Note: the PDK is modified. The flow below ran on IHP SG13G2 with a modified .lib file, in which the cells' delays, pin capacitances and power were randomly rescaled. The results are therefore not those of the original IHP SG13G2. The other PDK files (.lef, .gds, wire RC) are unchanged.

`src/rtl/inst_fetch_unit.sv`:
```
// inst_fetch_unit: instruction fetch front end for the decode stage.
// Issues word fetches to instruction memory and buffers the returned words in
// an in-order FIFO. Decode receives one {inst, pc} per cycle over valid/ready.
// A redirect flushes the FIFO and drops stale responses that are still in flight.
// Optional feature: define IFU_FETCH_ERR_EN to add bus-error capture
// (i_imem_err, o_inst_err) and a HALT state that stops fetching until the next redirect.
module inst_fetch_unit #(
    parameter logic [31:0] RESET_PC   = 32'h0000_0000,
    parameter int          FIFO_DEPTH = 4
) (
    input  logic        i_clk,
    input  logic        i_reset,
    input  logic        i_fetch_en,
    input  logic        i_redirect,
    input  logic [31:0] i_redirect_pc,
    output logic        o_imem_req,
    output logic [31:0] o_imem_addr,
    input  logic        i_imem_gnt,
    input  logic        i_imem_rvalid,
    input  logic [31:0] i_imem_rdata,
`ifdef IFU_FETCH_ERR_EN
    input  logic        i_imem_err,
    output logic        o_inst_err,
`endif
    output logic [31:0] o_inst,
    output logic [31:0] o_inst_pc,
    output logic        o_inst_vld,
    input  logic        i_inst_rdy
);

    localparam int PTR_W = $clog2(FIFO_DEPTH);
    localparam int CNT_W = PTR_W + 1;
    localparam logic [31:0]      NOP      = 32'h0000_0013;
    localparam logic [CNT_W-1:0] CNT_ONE  = CNT_W'(1);
    localparam logic [CNT_W-1:0] CNT_FULL = CNT_W'(FIFO_DEPTH);
    localparam logic [PTR_W-1:0] PTR_ONE  = PTR_W'(1);

    typedef enum logic [1:0] {
        IDLE,
        FETCH,
        DRAIN
`ifdef IFU_FETCH_ERR_EN
        , HALT
`endif
    } state_t;

    typedef struct packed {
        logic [31:0] inst;
        logic [31:0] pc;
`ifdef IFU_FETCH_ERR_EN
        logic        err;
`endif
    } entry_t;

    state_t           state;
    logic [31:0]      fetch_pc;
    logic [31:0]      resp_pc;
    logic [31:0]      redir_tgt;
    logic [CNT_W-1:0] outstanding;
    logic [CNT_W-1:0] out_nxt;
    logic [CNT_W-1:0] fifo_cnt;
    logic [CNT_W:0]   credit_used;
    logic [PTR_W-1:0] rd_ptr;
    logic [PTR_W-1:0] wr_ptr;
    entry_t           mem [FIFO_DEPTH];
    entry_t           wr_entry;
    entry_t           head;
    logic             fire;
    logic             push;
    logic             pop;
    logic             resp_err;

    // Masking (rather than slicing) keeps every redirect bit in use; the low two bits drop out.
    assign redir_tgt = i_redirect_pc & 32'hFFFF_FFFC;

`ifdef IFU_FETCH_ERR_EN
    assign resp_err = i_imem_err;
`else
    assign resp_err = 1'b0;
`endif

    // Buffered entries plus requests in flight never exceed the FIFO size,
    // so every response has a slot waiting for it.
    assign credit_used = {1'b0, fifo_cnt} + {1'b0, outstanding};
    assign o_imem_req  = (state == FETCH) && !i_redirect && (credit_used < {1'b0, CNT_FULL});
    assign o_imem_addr = fetch_pc;
    assign fire        = o_imem_req && i_imem_gnt;

    // Responses are kept only in FETCH and outside a redirect cycle. Anything else is stale.
    assign push = i_imem_rvalid && (state == FETCH) && !i_redirect;
    assign pop  = o_inst_vld && i_inst_rdy;

    assign head       = mem[rd_ptr];
    assign o_inst_vld = (fifo_cnt != '0);
    assign o_inst     = o_inst_vld ? head.inst : NOP;
    assign o_inst_pc  = o_inst_vld ? head.pc   : 32'h0;
`ifdef IFU_FETCH_ERR_EN
    assign o_inst_err = o_inst_vld && head.err;
`endif

    // Next outstanding count: a grant adds one; every response (kept or discarded) removes one.
    always_comb begin
        out_nxt = outstanding;
        if (fire)          out_nxt = out_nxt + CNT_ONE;
        if (i_imem_rvalid) out_nxt = out_nxt - CNT_ONE;
    end

    // Build the FIFO entry. A faulted response is replaced by a NOP.
    always_comb begin
        wr_entry      = '0;
        wr_entry.inst = resp_err ? NOP : i_imem_rdata;
        wr_entry.pc   = resp_pc;
`ifdef IFU_FETCH_ERR_EN
        wr_entry.err  = resp_err;
`endif
    end

    // Control FSM, fetch/response PC tracking and the outstanding counter.
    always_ff @(posedge i_clk or negedge i_reset) begin
        if (!i_reset) begin
            state       <= IDLE;
            fetch_pc    <= RESET_PC;
            resp_pc     <= RESET_PC;
            outstanding <= '0;
        end else begin
            outstanding <= out_nxt;
            if (fire) fetch_pc <= fetch_pc + 32'd4;
            if (push) resp_pc  <= resp_pc + 32'd4;
            if (i_redirect) begin
                fetch_pc <= redir_tgt;
                resp_pc  <= redir_tgt;
            end
            case (state)
                IDLE:  if (i_fetch_en) state <= FETCH;
                FETCH: begin
                    if (i_redirect) state <= (out_nxt != '0) ? DRAIN : FETCH;
`ifdef IFU_FETCH_ERR_EN
                    else if (push && resp_err) state <= HALT;
`endif
                end
                DRAIN: if (!i_redirect && out_nxt == '0) state <= FETCH;
`ifdef IFU_FETCH_ERR_EN
                HALT:  if (i_redirect) state <= (out_nxt != '0) ? DRAIN : FETCH;
`endif
                default: state <= IDLE;
            endcase
        end
    end

    // FIFO pointers and occupancy. A redirect empties the buffer at the end of the cycle.
    always_ff @(posedge i_clk or negedge i_reset) begin
        if (!i_reset) begin
            rd_ptr   <= '0;
            wr_ptr   <= '0;
            fifo_cnt <= '0;
        end else if (i_redirect) begin
            rd_ptr   <= '0;
            wr_ptr   <= '0;
            fifo_cnt <= '0;
        end else begin
            if (push) wr_ptr <= wr_ptr + PTR_ONE;
            if (pop)  rd_ptr <= rd_ptr + PTR_ONE;
            case ({push, pop})
                2'b10:   fifo_cnt <= fifo_cnt + CNT_ONE;
                2'b01:   fifo_cnt <= fifo_cnt - CNT_ONE;
                default: ;
            endcase
        end
    end

    // FIFO storage. It needs no reset because o_inst_vld masks unwritten slots.
    always_ff @(posedge i_clk) begin
        if (push) mem[wr_ptr] <= wr_entry;
    end

    // Protocol invariants: no orphan responses, no overflow, and credit stays bounded.
    a_rvalid_has_req: assert property (@(posedge i_clk) disable iff (!i_reset)
        i_imem_rvalid |-> (outstanding != '0));
    a_no_overflow: assert property (@(posedge i_clk) disable iff (!i_reset)
        push |-> (fifo_cnt != CNT_FULL || pop));
    a_out_bound: assert property (@(posedge i_clk) disable iff (!i_reset)
        outstanding <= CNT_FULL);

endmodule

```
`config.mk`:
```
export PLATFORM = ihp-sg13g2
export DESIGN_NAME = inst_fetch_unit
export DESIGN_NICKNAME = d
export VERILOG_FILES = /design/src/rtl/inst_fetch_unit.sv
export SDC_FILE = /design/constraint.sdc
export NUM_CORES = 1
export LEC_CHECK = 0
export ABC_CLOCK_PERIOD_IN_PS = 1320
export BUFFER_PORTS_ARGS = -buffer_cell sg13g2_buf_4
export CAP_MARGIN = 5
export CELL_PAD_IN_SITES_DETAIL_PLACEMENT = 1
export CELL_PAD_IN_SITES_GLOBAL_PLACEMENT = 1
export CORE_MARGIN = 20
export CORE_UTILIZATION = 51
export CTS_BUF_LIST = sg13g2_buf_8
export CTS_CLUSTER_DIAMETER = 80
export DETAILED_ROUTE_END_ITERATION = 8
export LIB_FILES = /design/modified/sg13g2_stdcell_typ_1p20V_25C.lib
export PLACE_DENSITY = 0.81
export SETUP_SLACK_MARGIN = 0.02
export SYNTH_ARGS = -nofsm -noshare
export SYNTH_HDL_FRONTEND = slang
export SYNTH_SLANG_ARGS = --single-unit
```
`constraint.sdc`:
```
create_clock -name i_clk -period 1.32 [get_ports i_clk]
set_input_delay 0.132 -clock i_clk [delete_from_list [all_inputs] [get_ports i_clk]]
set_output_delay 0.132 -clock i_clk [all_outputs]
set_load 0.01 [all_outputs]
```
`ihp-sg13g2_excerpts/config.mk`:
```
# Excerpt of ihp-sg13g2/config.mk
# A value set with ?= is a default, which the design's own settings replace.
export DONT_USE_CELLS += \
sg13g2_lgcp_1 \
sg13g2_sighold \
sg13g2_slgcp_1 \
sg13g2_dfrbp_2
export IO_PLACER_V ?= Metal2
export IO_PLACER_H ?= Metal3
export MIN_ROUTING_LAYER    ?= Metal2
export MAX_ROUTING_LAYER    ?= Metal5
```
`ihp-sg13g2_excerpts/tech.lef`:
```
# Excerpt of ihp-sg13g2/lef/sg13g2_tech.lef
LAYER Metal1
  TYPE ROUTING ;
  DIRECTION HORIZONTAL ;
  PITCH 0.42 ;
  WIDTH 0.16 ;
END Metal1
LAYER Metal2
  TYPE ROUTING ;
  DIRECTION VERTICAL ;
  PITCH 0.48 ;
  WIDTH 0.20 ;
END Metal2
LAYER Metal3
  TYPE ROUTING ;
  DIRECTION HORIZONTAL ;
  PITCH 0.42 ;
  WIDTH 0.20 ;
END Metal3
LAYER Metal4
  TYPE ROUTING ;
  DIRECTION VERTICAL ;
  PITCH 0.48 ;
  WIDTH 0.20 ;
END Metal4
LAYER Metal5
  TYPE ROUTING ;
  DIRECTION HORIZONTAL ;
  PITCH 0.42 ;
  WIDTH 0.20 ;
END Metal5
# Excerpt of ihp-sg13g2/lef/sg13g2_stdcell.lef
SITE CoreSite
  CLASS CORE ;
  SIZE 0.48 BY 3.78 ;
END CoreSite
```
`ihp-sg13g2_excerpts/setRC.tcl`:
```
# Excerpt of ihp-sg13g2/setRC.tcl
# Resistance in kohm and capacitance in pF, per um of wire. Final timing uses extracted values instead.
set_layer_rc -layer Metal2 -resistance 2.53519E-03 -capacitance 1.69121E-04
set_layer_rc -layer Metal3 -resistance 1.54329E-03 -capacitance 1.82832E-04
set_layer_rc -layer Metal4 -resistance 6.31424E-04 -capacitance 1.66454E-04
set_layer_rc -layer Metal5 -resistance 6.84051E-04 -capacitance 8.57431E-05
set_wire_rc -signal -resistance 2.07259E-03 -capacitance 1.73072E-04
set_wire_rc -clock -resistance 2.48603E-03 -capacitance 1.44812E-04
```
`ihp-sg13g2_excerpts/modified/cells.lib`:
```
/* modified .lib (not the original values) */
/* An excerpt, not the whole library; the values are the modified ones that the flow read. It holds,
   for a selection of cell families, the type with the most instances after synthesis of run 1. Some
   cells of the worst setup path after synthesis of run 1 are included. Some of that path's arcs
   have their delay table, with only the index points near the path's slews and loads. Of an arc's
   conditions, only those that set its delay on the path are kept. The other tables are samples, cut
   to their first index points. Everything else is left out. */
/* /design/modified/sg13g2_stdcell_typ_1p20V_25C.lib (modified) */
library (sg13g2_stdcell_typ_1p20V_25C) {
  delay_model : table_lookup;
  capacitive_load_unit (1,pf);
  leakage_power_unit : "1pW";
  time_unit : "1ns";
  voltage_unit : "1V";
  nom_voltage : 1.2;
  power_lut_template (POWER_7x7ds1) {
    variable_1 : input_transition_time;
    variable_2 : total_output_net_capacitance;
  }
  lu_table_template (TIMING_DELAY_7x7ds1) {
    variable_1 : input_net_transition;
    variable_2 : total_output_net_capacitance;
  }
  power_lut_template (passive_POWER_7x1ds1) {
    variable_1 : input_transition_time;
  }
  cell (sg13g2_a21oi_1) {
    area : 9.072;
    cell_leakage_power : 177.439;
    pin (Y) {
      direction : "output";
      function : "!((A1*A2)+B1)";
      timing () {
        related_pin : "A1";
        timing_sense : negative_unate;
        timing_type : combinational;
        cell_rise (TIMING_DELAY_7x7ds1) {
          index_1 ("0.0186, 0.0966, 0.174");
          index_2 ("0.001, 0.0234, 0.039");
          values ( \
            "0.0469102, 0.178703, 0.268736", \
            "0.0726478, 0.211162, 0.301619", \
            "0.0867366, 0.238452, 0.33006" \
          );
        }
      }
    }
    pin (A1) {
      direction : "input";
      capacitance : 0.00367698;
      rise_capacitance : 0.00364282;
      fall_capacitance : 0.00371114;
    }
    pin (A2) {
      direction : "input";
      capacitance : 0.00372038;
      rise_capacitance : 0.0037769;
      fall_capacitance : 0.00366386;
    }
    pin (B1) {
      direction : "input";
      capacitance : 0.00351151;
      rise_capacitance : 0.00359754;
      fall_capacitance : 0.0034255;
    }
  }
  cell (sg13g2_and2_1) {
    area : 9.072;
    cell_leakage_power : 185.774;
    pin (X) {
      direction : "output";
      function : "(A*B)";
      internal_power () {
        related_pin : "B";
        rise_power (POWER_7x7ds1) {
          index_1 ("0.0186, 0.0966, 0.174");
          index_2 ("0.001, 0.0234, 0.039");
          values ( \
            "0.00993285, 0.0104444, 0.0104474", \
            "0.00961947, 0.0100774, 0.0101999", \
            "0.00956239, 0.00994414, 0.00998832" \
          );
        }
      }
    }
    pin (A) {
      direction : "input";
      capacitance : 0.00343246;
      rise_capacitance : 0.0034349;
      fall_capacitance : 0.00343;
    }
    pin (B) {
      direction : "input";
      capacitance : 0.00342376;
      rise_capacitance : 0.00349583;
      fall_capacitance : 0.0033517;
    }
  }
  cell (sg13g2_and4_2) {
    area : 16.3296;
    pin (X) {
      direction : "output";
      function : "(A*B*C*D)";
      timing () {
        related_pin : "C";
        timing_sense : positive_unate;
        timing_type : combinational;
        cell_rise (TIMING_DELAY_7x7ds1) {
          index_1 ("0.174, 0.3294");
          index_2 ("0.001, 0.0468, 0.078");
          values ( \
            "0.190547, 0.279063, 0.321009", \
            "0.224161, 0.315505, 0.357955" \
          );
        }
      }
    }
    pin (A) {
      direction : "input";
      capacitance : 0.00320445;
      rise_capacitance : 0.00319268;
      fall_capacitance : 0.00321624;
    }
    pin (B) {
      direction : "input";
      capacitance : 0.00336498;
      rise_capacitance : 0.00341782;
      fall_capacitance : 0.00331216;
    }
    pin (C) {
      direction : "input";
      capacitance : 0.00336203;
      rise_capacitance : 0.00342737;
      fall_capacitance : 0.00329669;
    }
    pin (D) {
      direction : "input";
      capacitance : 0.00337109;
      rise_capacitance : 0.00344913;
      fall_capacitance : 0.00329304;
    }
  }
  cell (sg13g2_buf_1) {
    area : 7.2576;
    cell_leakage_power : 184.229;
    pin (X) {
      direction : "output";
      function : "A";
    }
    pin (A) {
      direction : "input";
      capacitance : 0.00278397;
      rise_capacitance : 0.00282006;
      fall_capacitance : 0.00274788;
    }
  }
  cell (sg13g2_buf_16) {
    area : 45.36;
    pin (X) {
      direction : "output";
      function : "A";
      timing () {
        related_pin : "A";
        timing_sense : positive_unate;
        timing_type : combinational;
        cell_rise (TIMING_DELAY_7x7ds1) {
          index_1 ("0.0186, 0.0966");
          index_2 ("0.001, 0.3744, 0.624");
          values ( \
            "0.0341415, 0.0792646, 0.106142", \
            "0.0571021, 0.102953, 0.129774" \
          );
        }
      }
    }
    pin (A) {
      direction : "input";
      capacitance : 0.0209714;
      rise_capacitance : 0.021323;
      fall_capacitance : 0.0206197;
    }
  }
  cell (sg13g2_dfrbpq_1) {
    area : 48.9888;
    cell_leakage_power : 781.089;
    pin (Q) {
      direction : "output";
      function : "IQ";
      timing () {
        related_pin : "CLK";
        timing_sense : non_unate;
        timing_type : rising_edge;
        cell_rise (TIMING_DELAY_7x7ds1) {
          index_1 ("0.0186, 0.0966");
          index_2 ("0.001, 0.0234, 0.039");
          values ( \
            "0.0922241, 0.130718, 0.156274", \
            "0.114391, 0.153224, 0.178849" \
          );
        }
      }
    }
    pin (CLK) {
      direction : "input";
      capacitance : 0.00299125;
      rise_capacitance : 0.0032069;
      fall_capacitance : 0.00273967;
      internal_power () {
        rise_power (passive_POWER_7x1ds1) {
          index_1 ("0.0186, 0.0966");
          values ( \
            "0.0138085, 0.0133256" \
          );
        }
      }
    }
    pin (D) {
      direction : "input";
      capacitance : 0.00153319;
      rise_capacitance : 0.00152229;
      fall_capacitance : 0.0015441;
    }
    pin (RESET_B) {
      direction : "input";
      capacitance : 0.00549359;
      rise_capacitance : 0.00550432;
      fall_capacitance : 0.00548465;
    }
    ff (IQ,IQN) {
      clear : "RESET_B'";
      clocked_on : "CLK";
      next_state : "D";
    }
  }
  cell (sg13g2_inv_1) {
    area : 5.4432;
    cell_leakage_power : 67.4134;
    pin (Y) {
      direction : "output";
      function : "!(A)";
      timing () {
        related_pin : "A";
        timing_sense : negative_unate;
        timing_type : combinational;
        cell_rise (TIMING_DELAY_7x7ds1) {
          index_1 ("0.0186, 0.0966");
          index_2 ("0.001, 0.0234, 0.039");
          values ( \
            "0.0191252, 0.0789541, 0.119167", \
            "0.0370451, 0.118462, 0.160278" \
          );
        }
      }
    }
    pin (A) {
      direction : "input";
      capacitance : 0.00286745;
      rise_capacitance : 0.0029192;
      fall_capacitance : 0.00281571;
    }
  }
  cell (sg13g2_mux2_1) {
    area : 18.144;
    cell_leakage_power : 509.922;
    pin (X) {
      direction : "output";
      function : "(!S*A0)+(S*A1)";
      timing () {
        related_pin : "A0";
        timing_sense : positive_unate;
        timing_type : combinational;
        cell_rise (TIMING_DELAY_7x7ds1) {
          index_1 ("0.0186, 0.0966");
          index_2 ("0.001, 0.0234, 0.039");
          values ( \
            "0.0552114, 0.104564, 0.135585", \
            "0.0800298, 0.129615, 0.160704" \
          );
        }
      }
      internal_power () {
        related_pin : "S";
        rise_power (POWER_7x7ds1) {
          index_1 ("0.0186, 0.0966, 0.174");
          index_2 ("0.001, 0.0234, 0.039");
          values ( \
            "0.0130705, 0.0136186, 0.0136582", \
            "0.012939, 0.0134593, 0.0135434", \
            "0.0128941, 0.0133124, 0.0134011" \
          );
        }
      }
    }
    pin (A0) {
      direction : "input";
      capacitance : 0.00339227;
      rise_capacitance : 0.00344407;
      fall_capacitance : 0.00334046;
    }
    pin (A1) {
      direction : "input";
      capacitance : 0.00351922;
      rise_capacitance : 0.00357082;
      fall_capacitance : 0.00346763;
    }
    pin (S) {
      direction : "input";
      capacitance : 0.00616138;
      rise_capacitance : 0.00621784;
      fall_capacitance : 0.00610492;
    }
  }
  cell (sg13g2_nand2_1) {
    area : 7.2576;
    cell_leakage_power : 121.056;
    pin (Y) {
      direction : "output";
      function : "!(A*B)";
    }
    pin (A) {
      direction : "input";
      capacitance : 0.00363627;
      rise_capacitance : 0.00368883;
      fall_capacitance : 0.00358372;
    }
    pin (B) {
      direction : "input";
      capacitance : 0.00375243;
      rise_capacitance : 0.003901;
      fall_capacitance : 0.00360385;
    }
  }
  cell (sg13g2_nand3_1) {
    area : 9.072;
    pin (Y) {
      direction : "output";
      function : "!(A*B*C)";
      timing () {
        related_pin : "C";
        timing_sense : negative_unate;
        timing_type : combinational;
        cell_fall (TIMING_DELAY_7x7ds1) {
          index_1 ("0.0186, 0.0966");
          index_2 ("0.001, 0.0234, 0.039");
          values ( \
            "0.052579, 0.177112, 0.262608", \
            "0.0762615, 0.205862, 0.291816" \
          );
        }
      }
    }
    pin (A) {
      direction : "input";
      capacitance : 0.00362851;
      rise_capacitance : 0.00367383;
      fall_capacitance : 0.00358319;
    }
    pin (B) {
      direction : "input";
      capacitance : 0.00379196;
      rise_capacitance : 0.00392479;
      fall_capacitance : 0.00365913;
    }
    pin (C) {
      direction : "input";
      capacitance : 0.00375375;
      rise_capacitance : 0.00390632;
      fall_capacitance : 0.00360119;
    }
  }
  cell (sg13g2_nor2_1) {
    area : 7.2576;
    cell_leakage_power : 157.555;
    pin (Y) {
      direction : "output";
      function : "!(A+B)";
    }
    pin (A) {
      direction : "input";
      capacitance : 0.00285824;
      rise_capacitance : 0.00283145;
      fall_capacitance : 0.00288503;
    }
    pin (B) {
      direction : "input";
      capacitance : 0.00274392;
      rise_capacitance : 0.0028132;
      fall_capacitance : 0.00267462;
    }
  }
  cell (sg13g2_nor4_2) {
    area : 21.7728;
    pin (Y) {
      direction : "output";
      function : "!(A+B+C+D)";
      timing () {
        related_pin : "B";
        timing_sense : negative_unate;
        timing_type : combinational;
        cell_rise (TIMING_DELAY_7x7ds1) {
          index_1 ("0.0186, 0.0966, 0.174");
          index_2 ("0.001, 0.0468");
          values ( \
            "0.10321, 0.369773", \
            "0.127819, 0.395671", \
            "0.143835, 0.416268" \
          );
        }
      }
    }
    pin (A) {
      direction : "input";
      capacitance : 0.00541335;
      rise_capacitance : 0.00535081;
      fall_capacitance : 0.00547588;
    }
    pin (B) {
      direction : "input";
      capacitance : 0.00537413;
      rise_capacitance : 0.00535782;
      fall_capacitance : 0.00539043;
    }
    pin (C) {
      direction : "input";
      capacitance : 0.00533174;
      rise_capacitance : 0.00535814;
      fall_capacitance : 0.00530533;
    }
    pin (D) {
      direction : "input";
      capacitance : 0.00520193;
      rise_capacitance : 0.00537556;
      fall_capacitance : 0.0050283;
    }
  }
  cell (sg13g2_o21ai_1) {
    area : 9.072;
    cell_leakage_power : 201.358;
    pin (Y) {
      direction : "output";
      function : "!((A1+A2)*B1)";
      timing () {
        related_pin : "A2";
        timing_sense : negative_unate;
        timing_type : combinational;
        cell_rise (TIMING_DELAY_7x7ds1) {
          index_1 ("0.0186, 0.0966, 0.174");
          index_2 ("0.001, 0.0234");
          values ( \
            "0.03626, 0.134146", \
            "0.0544964, 0.156235", \
            "0.067296, 0.177813" \
          );
        }
      }
    }
    pin (A1) {
      direction : "input";
      capacitance : 0.00458531;
      rise_capacitance : 0.00471128;
      fall_capacitance : 0.00445933;
    }
    pin (A2) {
      direction : "input";
      capacitance : 0.00454322;
      rise_capacitance : 0.00479745;
      fall_capacitance : 0.00428898;
    }
    pin (B1) {
      direction : "input";
      capacitance : 0.0043651;
      rise_capacitance : 0.00448748;
      fall_capacitance : 0.00424271;
    }
  }
  cell (sg13g2_or2_1) {
    area : 9.072;
    cell_leakage_power : 128.682;
    pin (X) {
      direction : "output";
      function : "(A+B)";
      timing () {
        related_pin : "A";
        timing_sense : positive_unate;
        timing_type : combinational;
        cell_rise (TIMING_DELAY_7x7ds1) {
          index_1 ("0.0186, 0.0966, 0.174");
          index_2 ("0.001, 0.0234");
          values ( \
            "0.0552394, 0.119894", \
            "0.0916598, 0.156827", \
            "0.115147, 0.181167" \
          );
        }
      }
    }
    pin (A) {
      direction : "input";
      capacitance : 0.00264156;
      rise_capacitance : 0.00263145;
      fall_capacitance : 0.00265166;
    }
    pin (B) {
      direction : "input";
      capacitance : 0.00245792;
      rise_capacitance : 0.00251339;
      fall_capacitance : 0.00240244;
    }
  }
  cell (sg13g2_tiehi) {
    area : 7.2576;
    cell_leakage_power : 95.2284;
    pin (L_HI) {
      direction : "output";
      function : "1";
    }
  }
  cell (sg13g2_xor2_1) {
    area : 14.5152;
    cell_leakage_power : 245.807;
    pin (X) {
      direction : "output";
      function : "(A^B)";
      timing () {
        related_pin : "B";
        timing_sense : positive_unate;
        timing_type : combinational;
        when : "!A";
        cell_fall (TIMING_DELAY_7x7ds1) {
          index_1 ("0.0186, 0.0966, 0.174");
          index_2 ("0.001, 0.0234");
          values ( \
            "0.0647716, 0.113501", \
            "0.0897424, 0.139627", \
            "0.106746, 0.157886" \
          );
        }
      }
    }
    pin (A) {
      direction : "input";
      capacitance : 0.0063198;
      rise_capacitance : 0.00639502;
      fall_capacitance : 0.00624457;
    }
    pin (B) {
      direction : "input";
      capacitance : 0.00564917;
      rise_capacitance : 0.00573845;
      fall_capacitance : 0.0055599;
    }
  }
}
```
(results with the modified .lib)
## The excerpt's cells in the synthesized netlist of run 1

Cells by type:

| library cell | count | area of all instances (um^2) |
|---|---|---|
| dfrbpq_1 | 320 | 15676.4 |
| mux2_1 | 260 | 4717.4 |
| buf_1 | 74 | 537.1 |
| and2_1 | 67 | 607.8 |
| nand2_1 | 51 | 370.1 |
| o21ai_1 | 49 | 444.5 |
| nand3_1 | 47 | 426.4 |
| nor2_1 | 29 | 210.5 |
| xor2_1 | 24 | 348.4 |
| a21oi_1 | 15 | 136.1 |
| inv_1 | 12 | 65.3 |
| or2_1 | 8 | 72.6 |
| nor4_2 | 2 | 43.5 |
| buf_16 | 1 | 45.4 |
| and4_2 | 1 | 16.3 |
| tiehi | 1 | 7.3 |
| other types (23) | 190 | 3960.5 |
| all cells | 1151 | 27685.6 |

## Cell delays on the worst setup path before layout of run 1

OpenSTA, ideal clock, no wires.

- Path type: register to register
- Clock arrival at the launching flip-flop: 0.0000 ns

Arc by arc:

| library cell | arc | transitions | input slew (ns) | load (pF) | arc delay (ns) |
|---|---|---|---|---|---|
| dfrbpq_1 | CLK->Q | rise->rise | 0.0000 | 0.0213 | 0.1218 |
| buf_16 | A->X | rise->rise | 0.0561 | 0.0281 | 0.0485 |
| nand3_1 | C->Y | rise->fall | 0.0139 | 0.0111 | 0.1070 |
| nor4_2 | B->Y | fall->rise | 0.1043 | 0.0187 | 0.2329 |
| and4_2 | C->X | rise->rise | 0.2124 | 0.0117 | 0.2198 |
| nand4_1 | D->Y | rise->fall | 0.0538 | 0.0056 | 0.1206 |
| xor2_1 | B->X | fall->fall | 0.0940 | 0.0043 | 0.0962 |
| o21ai_1 | A2->Y | fall->rise | 0.0469 | 0.0015 | 0.0452 |

- Arrival: 0.9920 ns
- Data required time: 1.2487 ns
- Setup slack: 0.2567 ns

(results with the modified .lib)
==> qor.yml, run 1 <==
status:
  status: "completed"
placed_design:
  dp_cells: 1599
  place.gp.congestion: 0.5437
  place.port_buffers: 162
  placed_cell_area_mm2: 0.03214
  hpwlAfterDp_mm: 40.03
power:
  p_leak_nw: 2136
  power.density_mw_per_mm2: 850.2
  power.total_mw: 28.32
  ir_drop_mv: 10.25
cts:
  cts_hold_buf: 0
  clk_pin_slew_ns: 0.02
  tritoncts: "done"
  cts_buffers: 49
  clockBufferDepth: 3
  clock-sinks: 320
  cts_root_buf: "buf_8"
  insertion_delay_ns: 0.17
  htreeDepth: 3
die:
  initial_utilization_pct: 52.44
  rows: 60
  die_area_mm2: 0.07453
  io_pins: 169
  num_tap_cells: 0
  die_h_um: 273.0
  die_w_um: 273.0
  core_area_mm2: 0.05280
detailed_routing:
  ant_nets: 0
  drc_errors: 0
  routed_wl_mm: 51.59
  dr.pass1.iters: 4
  via_count: 9673
  avgRoutedWirePerCell_um: 31.28
  drtIter0Drc: 322
  vias_per_cell: 5.866
synthesis:
  synth-seq-cells: 320
  ys_seq_area_share_pct: 56.62
  synth_flop_cell: "dfrbpq_1"
  syn_inst: 1151
  yosysUniqueCellTypes: 39
  synth_area_mm2: 0.02769
  yosysWarnings: 1
  avgSynthCellArea_um2: 24.05
global_routing:
  antenna_found_initial: 0
  track_usage_pct: 9.094
  grt_max_degree: 9
  grt_overflow: 0
  first_global_vias: 11110
  grt_pass1_wl_mm: 80.01
setup_path:
  worstSetupEndpoint: "resp_pc[24]$_DFFE_PN0P_"
  crit_path_end_kind: "flop"
  cp_max_fo: 7
  r2r-end: "resp_pc[24]$_DFFE_PN0P_"
  worstSetupPathType: "reg2reg"
  arrival_ns: 1.32
  r2r_cells: 7
  crit_slowest_cell: "nand4_1"
  crit_family: "simple AND/OR/NAND/NOR gates"
  worst_ep_required_time_ns: 1.42
  worst-path-buf-inv: 1
  cp-start-kind: "flop"
  reg2reg_from: "resp_pc[4]$_DFFE_PN0P_"
  r2r_setup_slack_ns: 0.11
  critical_path.startpoint: "resp_pc[4]$_DFFE_PN0P_"
  max_stage_delay_ns: 0.23
  cp_cell_sequence: "nand3_1 -> nor4_2 -> buf_1 -> nand4_1 -> nor2_1 -> xnor2_1 -> o21ai_1"
  crit_cells: 7
cells_and_area:
  diodes: 0
  multiInputGateArea_mm2: 0.01100
  area_delta_synth_final_pct: 20.34
  final_common_cell: "dfrbpq_1"
  nFillCells: 3013
  fin_cells: 1649
  register_area_mm2: 0.01568
  design_area_mm2: 0.03332
  final_cell_mix: "dfrbpq_1 (320), mux2_1 (260), tiehi (248), buf_4 (172), buf_1 (90)"
  drive_gt1_share_pct: 16.31
  finalNetCount: 1722
sta:
  fin_crit_sh_pct: 91.90
  setup_tns_ns: 0
  hold_viol_final: 0
  drv_fanout: 0
  setup_viol: 0
  clock.fmax_mhz: 824.3
  fin_skew_ns: 0.004490
  rsz0062_at_grt: "false"
  post-route-min-period_ns: 1.213
  finalMaxSlewViolations: 0
  tightest_slew_ns: 0.3262
  timing.slew.headroom_pct: 86.99
run:
  cap_violations: 0
hold_path:
  min_path_type: "in2reg"
==> metrics by stage <==
stage	utilization (%)	hold WS, ns	setup slack, ns
floorplan	-	0.1679	0.2567
global placement	60.87	0.1765	0.1295
detailed placement	60.87	0.1823	0.07889
CTS	63.06	0.05222	0.03105
global route	63.10	0.05044	0.02029
finish	63.10	0.07523	0.1069
==> cell type report <==
type	count	area share, %
multi-input combinational	718	33.01
sequential	320	47.05
tie	252	5.490
timing repair buffer	298	10.78
clock buffer	49	3.469
inverter	12	0.1961
==> cell usage after synthesis (12+ instances only) <==
master	instances	area share [%]
a21oi_1	15	0.49
and2_1	67	2.2
buf_1	74	1.9
dfrbpq_1	320	57
inv_1	12	0.24
mux2_1	260	17
mux4_1	62	8.5
nand2_1	51	1.3
nand3_1	47	1.5
nand4_1	15	0.59
nor2_1	29	0.76
o21ai_1	49	1.6
xnor2_1	21	1.1
xor2_1	24	1.3
==> report_power, final <==
group          total [mW]  internal (mW)  switching (mW)
Combinational        3.26           2.24            1.01
Clock                6.04           3.48            2.56
Sequential           19.0           18.4           0.614
Total                28.3           24.1            4.19
==> sequential cells by signal, summed over array words and instances, names as in the netlist <==
signal	flops
mem	248
o_imem_addr	30
outstanding	3
resp_pc	30
state	2
fifo_cnt	3
rd_ptr	2
wr_ptr	2
==> worst reg2reg max path: cells and delay by family, from the launching register on <==
family	cells	stage delay [ns]
compound gates	1	0.04
flops	1	0.16
buf+inv	1	0.14
xor+xnor	1	0.10
simple gates	4	0.72
==> what timing repair did <==
action                                  CTS  global route
gates resized for setup                   0             2
setup buffers                             0             1
endpoints found under the setup margin    0            19
==> layer usage <==
metal,GRT usage (%),vias up,routed length [µm]
Metal5,0,-,0
Metal4,0.02320,0,247
Metal3,14.88,52,22990
Metal2,22.18,4444,28350
Metal1,-,5177,-
==> how the worst min path moves through the flow <==
stage,end,slack [ns],from,depth (start not counted)
detailed placement,o_imem_addr[29]$_DFFE_PN0P_,0.18,o_imem_addr[29]$_DFFE_PN0P_,1
finish,resp_pc[26]$_DFFE_PN0P_,0.08,i_redirect_pc[26],3
global route,resp_pc[26]$_DFFE_PN0P_,0.05,i_redirect_pc[26],3
floorplan,mem[3][24]$_DFFE_PP_,0.17,mem[3][24]$_DFFE_PP_,2
CTS,resp_pc[26]$_DFFE_PN0P_,0.05,i_redirect_pc[26],3
global placement,mem[3][24]$_DFFE_PP_,0.18,mem[3][24]$_DFFE_PP_,2
==> cell families after synthesis <==
| kind of cell | after synthesis | share of synthesized area, % |
|---|---|---|
| buf+inv | 111 | 3.644 |
| flops | 320 | 56.62 |
| simple gates | 271 | 8.867 |
| other cells | 2 | 0.05243 |
| compound gates | 76 | 2.594 |
| mux | 326 | 25.86 |
| xor+xnor | 45 | 2.359 |
(Power assumes the default switching activity.)
==> inputs of run 2 (changes only) <==
--- a/config.mk
+++ b/config.mk
@@ -10,6 +10,7 @@
 export CAP_MARGIN = 5
 export CELL_PAD_IN_SITES_DETAIL_PLACEMENT = 1
 export CELL_PAD_IN_SITES_GLOBAL_PLACEMENT = 1
+export CORE_ASPECT_RATIO = 0.5
 export CORE_MARGIN = 20
 export CORE_UTILIZATION = 51
 export CTS_BUF_LIST = sg13g2_buf_8
@@ -17,6 +18,7 @@
 export DETAILED_ROUTE_END_ITERATION = 8
 export LIB_FILES = /design/modified/sg13g2_stdcell_typ_1p20V_25C.lib
 export PLACE_DENSITY = 0.81
+export RECOVER_POWER = 50
 export SETUP_SLACK_MARGIN = 0.02
 export SYNTH_ARGS = -nofsm -noshare
 export SYNTH_HDL_FRONTEND = slang
(results with the modified .lib)
==> run 2 against run 1 <==
  * Register-to-register slack got worse by 0.02 ns
  * Largest cell class unchanged
  * Critical path depth increased by 1
  * Clock skew increased by 0.0031 ns
  * Largest power group unchanged
  * Critical endpoint is now mem[2][3]$_DFFE_PP_
==> qor.yml, run 2 (synthesis gave the netlist of run 1 again) <==
placed_design:
  place_ws_ns: 0.02418  # was 0.07889 ns
  place.port_buffers: 162  # unchanged
  place.gp.congestion: 0.5063  # was 0.5437
  hpwlAfterDp_mm: 41.83  # was 40.03 mm
setup_path:
  crit_path_end_kind: "flop"  # unchanged
  worstSetupPathType: "reg2reg"  # unchanged
  cp_max_fo: 6  # was 7
  r2r_cells: 8  # was 7
  r2r-end: "mem[2][3]$_DFFE_PP_"  # was resp_pc[24]$_DFFE_PN0P_
  crit_family: "buffers and inverters"  # was simple AND/OR/NAND/NOR gates
  max_stage_delay_ns: 0.17  # was 0.23 ns
  worst-path-buf-inv: 4  # was 1
  worst_ep_required_time_ns: 1.43  # was 1.42 ns
  r2r_setup_slack_ns: 0.09  # was 0.11 ns
  cp_cell_sequence: "nand2b_1 -> buf_1 -> or2_1 -> nor3_1 -> buf_1 -> buf_1 -> buf_1 -> mux2_1"  # was nand3_1 -> nor4_2 -> buf_1 -> nand4_1 -> nor2_1 -> xnor2_1 -> o21ai_1
  cp-start-kind: "flop"  # unchanged
  crit_cells: 8  # was 7
  reg2reg_from: "state[1]$_DFFE_PN0P_"  # was resp_pc[4]$_DFFE_PN0P_
  crit_slowest_cell: "or2_1"  # was nand4_1
  cpMostUsedCell: "buf_1"
  arrival_ns: 1.34  # was 1.32 ns
sta:
  post-route-min-period_ns: 1.229  # was 1.213 ns
  setup_viol: 0  # unchanged
  tightest_slew_ns: 0.2870  # was 0.3262 ns
  timing.slew.headroom_pct: 88.55  # was 86.99%
  setup_tns_ns: 0  # unchanged
  fin_crit_sh_pct: 93.13  # was 91.90%
  layout_setup_ws_ns: 0.09064  # was 0.1069 ns
  drv_fanout: 0  # unchanged
  whs_ns: 0.06571  # was 0.07523 ns
  finalMaxSlewViolations: 0  # unchanged
  fin_skew_ns: 0.007546  # was 0.004490 ns
  clock.fmax_mhz: 813.4  # was 824.3 MHz
  hold_viol_final: 0  # unchanged
  rsz0062_at_grt: "false"  # unchanged
detailed_routing:
  via_count: 9885  # was 9673
  avgRoutedWirePerCell_um: 32.50  # was 31.28 µm
  ant_nets: 0  # unchanged
  vias_per_cell: 5.951  # was 5.866
  drc_errors: 0  # unchanged
  routed_wl_mm: 53.98  # was 51.59 mm
  dr_wl_metal4_um: 398  # was 247 µm
  dr.pass1.iters: 4  # unchanged
  drtIter0Drc: 395  # was 322
  metal2Wirelength_mm: 31.24  # was 28.35 mm
  route.metal3.wl_mm: 22.35  # was 22.99 mm
status:
  status: "completed"  # unchanged
cells_and_area:
  final_common_cell: "dfrbpq_1"  # unchanged
  diodes: 0  # unchanged
  drive_gt1_share_pct: 12.76  # was 16.31%
  regMostFlops: "mem"  # unchanged
  area_delta_synth_final_pct: 19.49  # was 20.34%
  final_cell_mix: "dfrbpq_1 (319), mux2_1 (260), tiehi (248), buf_1 (148), buf_4 (125)"  # was dfrbpq_1 (320), mux2_1 (260), tiehi (248), buf_4 (172), buf_1 (90)
  finalNetCount: 1734  # was 1722
  largest_reg_flops: 248  # unchanged
global_routing:
  grt_pass1_wl_mm: 82.95  # was 80.01 mm
  track_usage_pct: 9.215  # was 9.094%
  grt_overflow: 0  # unchanged
  antenna_found_initial: 0  # unchanged
  first_global_vias: 11170  # was 11110
  grt_max_degree: 9  # unchanged
die:
  die_area_mm2: 0.07566  # was 0.07453 mm²
  io_pins: 169  # unchanged
  initial_utilization_pct: 52.96  # was 52.44%
  core_area_mm2: 0.05228  # was 0.05280 mm²
  die_h_um: 204.8  # was 273.0 µm
  rows: 42  # was 60
  die_w_um: 369.5  # was 273.0 µm
  num_tap_cells: 0  # unchanged
cts:
  tritoncts: "done"  # unchanged
  cts_root_buf: "buf_8"  # unchanged
  htreeDepth: 3  # unchanged
  cts_buffers: 49  # unchanged
  clock-sinks: 320  # unchanged
  insertion_delay_ns: 0.18  # was 0.17 ns
  clk_pin_slew_ns: 0.02  # about the same
  clockBufferDepth: 3  # unchanged
run:
  cap_violations: 0  # unchanged
hold_path:
  worst_hold_startpoint: "i_redirect_pc[28]"  # was i_redirect_pc[26]
  hold_depth: 3  # unchanged
  whs_endpoint: "resp_pc[28]$_DFFE_PN0P_"  # was resp_pc[26]$_DFFE_PN0P_
  min_path_type: "in2reg"  # unchanged
power:
  power.density_mw_per_mm2: 854.4  # was 850.2 mW/mm²
  p_leak_nw: 2084  # was 2136 nW
  ir_drop_mv: 8.943  # was 10.25 mV
## run 2: metal layers
layer   vias to the layer above  share of wire [%]  global-route usage (%)
Metal4                        0               0.74                0.005647
Metal3                       79                 41                   14.06
Metal1                     5202                  -                       -
Metal5                        -                  0                       0
Metal2                     4604                 58                   23.88
## run 2: worst max-delay path by stage
stage                                     start                           to  slack [ns]
CTS                 o_imem_addr[11]$_DFFE_PN0P_  o_imem_addr[29]$_DFFE_PN0P_        0.02
detailed placement                   i_redirect      resp_pc[26]$_DFFE_PN0P_        0.02
global placement                     i_redirect      resp_pc[26]$_DFFE_PN0P_        0.06
finish                     state[1]$_DFFE_PN0P_          mem[2][3]$_DFFE_PP_        0.09
global route               state[1]$_DFFE_PN0P_          mem[2][3]$_DFFE_PP_       0.008
floorplan               resp_pc[18]$_DFFE_PN0P_      resp_pc[31]$_DFFE_PN0P_        0.26
## run 2: layout make-up
type                            instances  area [µm²]
Clock buffer                           49        1156
Fill cell                            2983       19190
Inverter                               12       67.13
Multi-Input combinational cell        718       11000
Sequential cell                       320       15680
Tie cell                              252        1829
Timing Repair Buffer                  310        3353
## run 2: worst reg2reg max path, delay by kind of cell (launching register included)
family | cells | stage delay [ns]
AND/OR/NAND/NOR | 3 | 0.41
multiplexers | 1 | 0.14
buffers and inverters | 4 | 0.49
flip-flops | 1 | 0.13
## run 2: metrics by stage
| step | cells | utilization [%] | power, mW | cell area, µm² |
|---|---|---|---|---|
| CTS | 1656 | 63.68 | 28.43 | 33290 |
| floorplan | 1401 | - | 21.48 | 29500 |
| detailed placement | 1607 | 61.45 | 22.39 | 32120 |
| global placement | 1607 | 61.45 | 22.25 | 32120 |
| global route | 1661 | 63.28 | 29.02 | 33080 |
| finish | 1661 | 63.28 | 28.26 | 33080 |
## run 2: power by group
group	internal, mW	total, mW	switching, mW
Sequential	18.4	19.0	0.627
Combinational	2.16	3.19	1.03
Clock	3.47	6.03	2.55
## run 2: what timing repair did
item,4_1_cts,5_1_grt
hold buffers,0,0
pin swaps,0,5
setup endpoints to repair,1,33
gates resized for setup,1,4
cloned,0,0
setup buffers,0,5
==> inputs of run 3 (changes only) <==
--- a/config.mk
+++ b/config.mk
@@ -5,19 +5,19 @@
 export SDC_FILE = /design/constraint.sdc
 export NUM_CORES = 1
 export LEC_CHECK = 0
-export ABC_CLOCK_PERIOD_IN_PS = 1320
-export BUFFER_PORTS_ARGS = -buffer_cell sg13g2_buf_4
+export ABC_CLOCK_PERIOD_IN_PS = 1000
+export BUFFER_PORTS_ARGS = -buffer_cell sg13g2_buf_2
 export CAP_MARGIN = 5
 export CELL_PAD_IN_SITES_DETAIL_PLACEMENT = 1
 export CELL_PAD_IN_SITES_GLOBAL_PLACEMENT = 1
 export CORE_ASPECT_RATIO = 0.5
 export CORE_MARGIN = 20
-export CORE_UTILIZATION = 51
+export CORE_UTILIZATION = 46
 export CTS_BUF_LIST = sg13g2_buf_8
 export CTS_CLUSTER_DIAMETER = 80
 export DETAILED_ROUTE_END_ITERATION = 8
 export LIB_FILES = /design/modified/sg13g2_stdcell_typ_1p20V_25C.lib
-export PLACE_DENSITY = 0.81
+export PLACE_DENSITY = 0.77
 export RECOVER_POWER = 50
 export SETUP_SLACK_MARGIN = 0.02
 export SYNTH_ARGS = -nofsm -noshare
==> constraint.sdc (replaced) <==
create_clock -name i_clk -period 1 [get_ports i_clk]
set_input_delay 0.1 -clock i_clk [delete_from_list [all_inputs] [get_ports i_clk]]
set_output_delay 0.1 -clock i_clk [all_outputs]
set_load 0.01 [all_outputs]
(results with the modified .lib)
==> run 3 against run 2 <==
  * The flow now finishes with violations (negative setup slack)
  * Worst setup slack worse by 0.16 ns
  * First-iteration DRC count is 8.6% lower
  * Global-route usage is 0.44 points lower
  * Die area is 9.2% higher
  * Final cell count is 6.9% higher
  * Via count is 4.6% higher
  * Final area is 3.5% higher
  * Clock power is 33% higher
  * Hold slack worse by 0.020 ns
  * Critical path depth is 1 higher
  * Critical path type unchanged
  * Highest routed layer is now Metal5
==> qor.yml, run 3 (synthesis gave the netlist of run 1 again) <==
status:
  status: "complete, but fails checks"  # was completed
  failed_checks: "negative setup slack"
die:
  num_tap_cells: 0  # unchanged
  io_pins: 169  # unchanged
  die_area_mm2: 0.08260  # was 0.07566 mm²
  rows: 45  # was 42
  initial_utilization_pct: 46.97  # was 52.96%
  core_area_mm2: 0.05895  # was 0.05228 mm²
  die_w_um: 387.0  # was 369.5 µm
  die_h_um: 213.5  # was 204.8 µm
setup_path:
  worst_ep_required_time_ns: 1.11  # was 1.43 ns
  worstSetupPathType: "reg2reg"  # unchanged
  arrival_ns: 1.18  # was 1.34 ns
  cp_max_fo: 7  # was 6
  cp-start-kind: "flop"  # unchanged
  crit_path_end_kind: "flop"  # unchanged
cells_and_area:
  largest_reg_flops: 248  # unchanged
  finalNetCount: 1848  # was 1734
  register_area_mm2: 0.01569  # was 0.01568 mm²
  drive_gt1_share_pct: 20.56  # was 12.76%
  final_common_cell: "dfrbpq_1"  # unchanged
  diodes: 0  # unchanged
  final_cell_mix: "dfrbpq_1 (312), mux2_1 (259), tiehi (248), buf_2 (201), buf_1 (157)"  # was dfrbpq_1 (319), mux2_1 (260), tiehi (248), buf_1 (148), buf_4 (125)
  area_delta_synth_final_pct: 23.63  # was 19.49%
  multiInputGateArea_mm2: 0.01113  # was 0.01100 mm²
  regMostFlops: "mem"  # unchanged
  fin_util_pct: 58.06  # was 63.28%
  nFillCells: 3490  # was 2983
sta:
  clock.fmax_mhz: 935.5  # was 813.4 MHz
  layout_setup_ws_ns: -0.06900  # was 0.09064 ns
  whs_ns: 0.04577  # was 0.06571 ns
  hold_viol_final: 0  # unchanged
  tightest_slew_ns: 0.2493  # was 0.2870 ns
  post-route-min-period_ns: 1.069  # was 1.229 ns
  drv_fanout: 0  # unchanged
  timing.slew.headroom_pct: 90.06  # was 88.55%
  finalMaxSlewViolations: 0  # unchanged
  fin_crit_sh_pct: 106.9  # was 93.13%
  fin_skew_ns: 0.008604  # was 0.007546 ns
  rsz0062_at_grt: "true"  # was false
  setup_viol: 15  # was 0
power:
  seqPwrFrac_pct: 66.4  # was 67.4%
  power.density_mw_per_mm2: 1098  # was 854.4 mW/mm²
  p_leak_nw: 2666  # was 2084 nW
  power.switching_mw: 5.729  # was 4.206 mW
  intPower_mw: 31.86  # was 24.06 mW
  p_comb_share_pct: 12.2  # was 11.3%
  pwr-share-clk_pct: 21.4  # was 21.3%
  switching_share_pct: 15.24  # was 14.88%
  ir_drop_mv: 10.63  # was 8.943 mV
placed_design:
  place.port_buffers: 162  # unchanged
  place.gp.congestion: 0.4919  # was 0.5063
  hpwlAfterDp_mm: 43.75  # was 41.83 mm
cts:
  htreeDepth: 3  # unchanged
  clockBufferDepth: 3  # unchanged
  insertion_delay_ns: 0.18  # about the same
  clk_pin_slew_ns: 0.02  # about the same
  cts_root_buf: "buf_8"  # unchanged
  clock-sinks: 320  # unchanged
  cts_buffers: 49  # unchanged
  tritoncts: "done"  # unchanged
detailed_routing:
  dr.pass1.iters: 4  # unchanged
  via_count: 10340  # was 9885
  ant_nets: 0  # unchanged
  drtIter0Drc: 361  # was 395
  avgRoutedWirePerCell_um: 31.92  # was 32.50 µm
  vias_per_cell: 5.828  # was 5.951
  routed_wl_mm: 56.66  # was 53.98 mm
  drc_errors: 0  # unchanged
run:
  cap_violations: 0  # unchanged
global_routing:
  track_usage_pct: 8.771  # was 9.215%
  grt_pass1_wl_mm: 86.02  # was 82.95 mm
  antenna_found_initial: 0  # unchanged
  first_global_vias: 11590  # was 11170
  grt_overflow: 0  # unchanged
  grt_max_degree: 9  # unchanged
hold_path:
  min_path_type: "in2reg"  # unchanged
[run 3: cell types whose count changed in the layout (fill, tap and decap cells not counted), sizes merged]
cell         before  now
buf             346  473
dlygate4sd2      13    0
[run 3: cell type report]
| type | count | share of cell area, % |
|---|---|---|
| Clock buffer | 49 | 3.377 |
| Inverter | 12 | 0.1961 |
| Multi-Input combinational cell | 718 | 32.51 |
| Sequential cell | 320 | 45.84 |
| Tie cell | 252 | 5.344 |
| Timing Repair Buffer | 424 | 12.73 |
[run 3: per-layer routing]
metal | share of wire (%) | track usage, % | up-vias | wire, µm
Metal2 | 59 | 22.77 | 4795 | 33340
Metal5 | 0.012 | 0 | - | 7
Metal4 | 0.84 | 0 | 2 | 474
Metal1 | - | - | 5454 | -
Metal3 | 40 | 13.34 | 93 | 22840
[run 3: power by group through the flow]
stage	Combinational (mW)	Sequential (mW)	Clock (mW)
CTS	4.54	25.0	8.13
finish	4.57	25.0	8.05
detailed placement	4.48	25.1	0
floorplan	3.43	25.0	0
global route	4.89	25.1	8.60
global placement	4.38	25.0	0
[run 3: path summary, 6_finish.rpt]
| check | start | end | slack (ns) | cells after the start |
|---|---|---|---|---|
| worst max-delay path | o_imem_addr[11]$_DFFE_PN0P_ | o_imem_addr[26]$_DFFE_PN0P_ | -0.07 | 9 |
| worst min-delay path | i_redirect_pc[28] | resp_pc[28]$_DFFE_PN0P_ | 0.05 | 3 |
| worst max register to register | o_imem_addr[11]$_DFFE_PN0P_ | o_imem_addr[26]$_DFFE_PN0P_ | -0.07 | 9 |
| worst min register to register | mem[3][24]$_DFFE_PP_ | mem[3][24]$_DFFE_PP_ | 0.19 | 2 |
| max in group asynchronous | i_reset | o_imem_addr[11]$_DFFE_PN0P_ | 0.56 | 3 |
| min in group asynchronous | i_reset | o_imem_addr[22]$_DFFE_PN0P_ | 0.09 | 1 |
[run 3: metrics by stage]
step                power (mW)  worst slack (ns)  std cells  instance area (µm²)  TNS (ns)
floorplan                28.38          0.001943       1401                29560         0
global placement         29.39          -0.07422       1692                32430   -0.9955
detailed placement       29.58          -0.09516       1692                32430    -2.360
CTS                      37.64          -0.07496       1755                33780   -0.4440
global route             38.58           -0.1697       1775                34230    -2.682
finish                   37.60          -0.06900       1775                34230   -0.5914
[run 3: critical path, cell delays in order, from the launching register on]
cell	delay (ns)
dfrbpq_1	0.11
and4_1	0.17
nand4_1	0.15
buf_1	0.07
nor4_2	0.09
buf_2	0.09
buf_1	0.05
nand3_1	0.10
a22oi_1	0.13
o21ai_1	0.04
[run 3: timing repair]
action	4_1_cts	5_1_grt
hold buffers	0	0
gates resized for setup	23	66
pin swaps	23	28
endpoints found under the setup margin	168	217
setup buffers	14	21
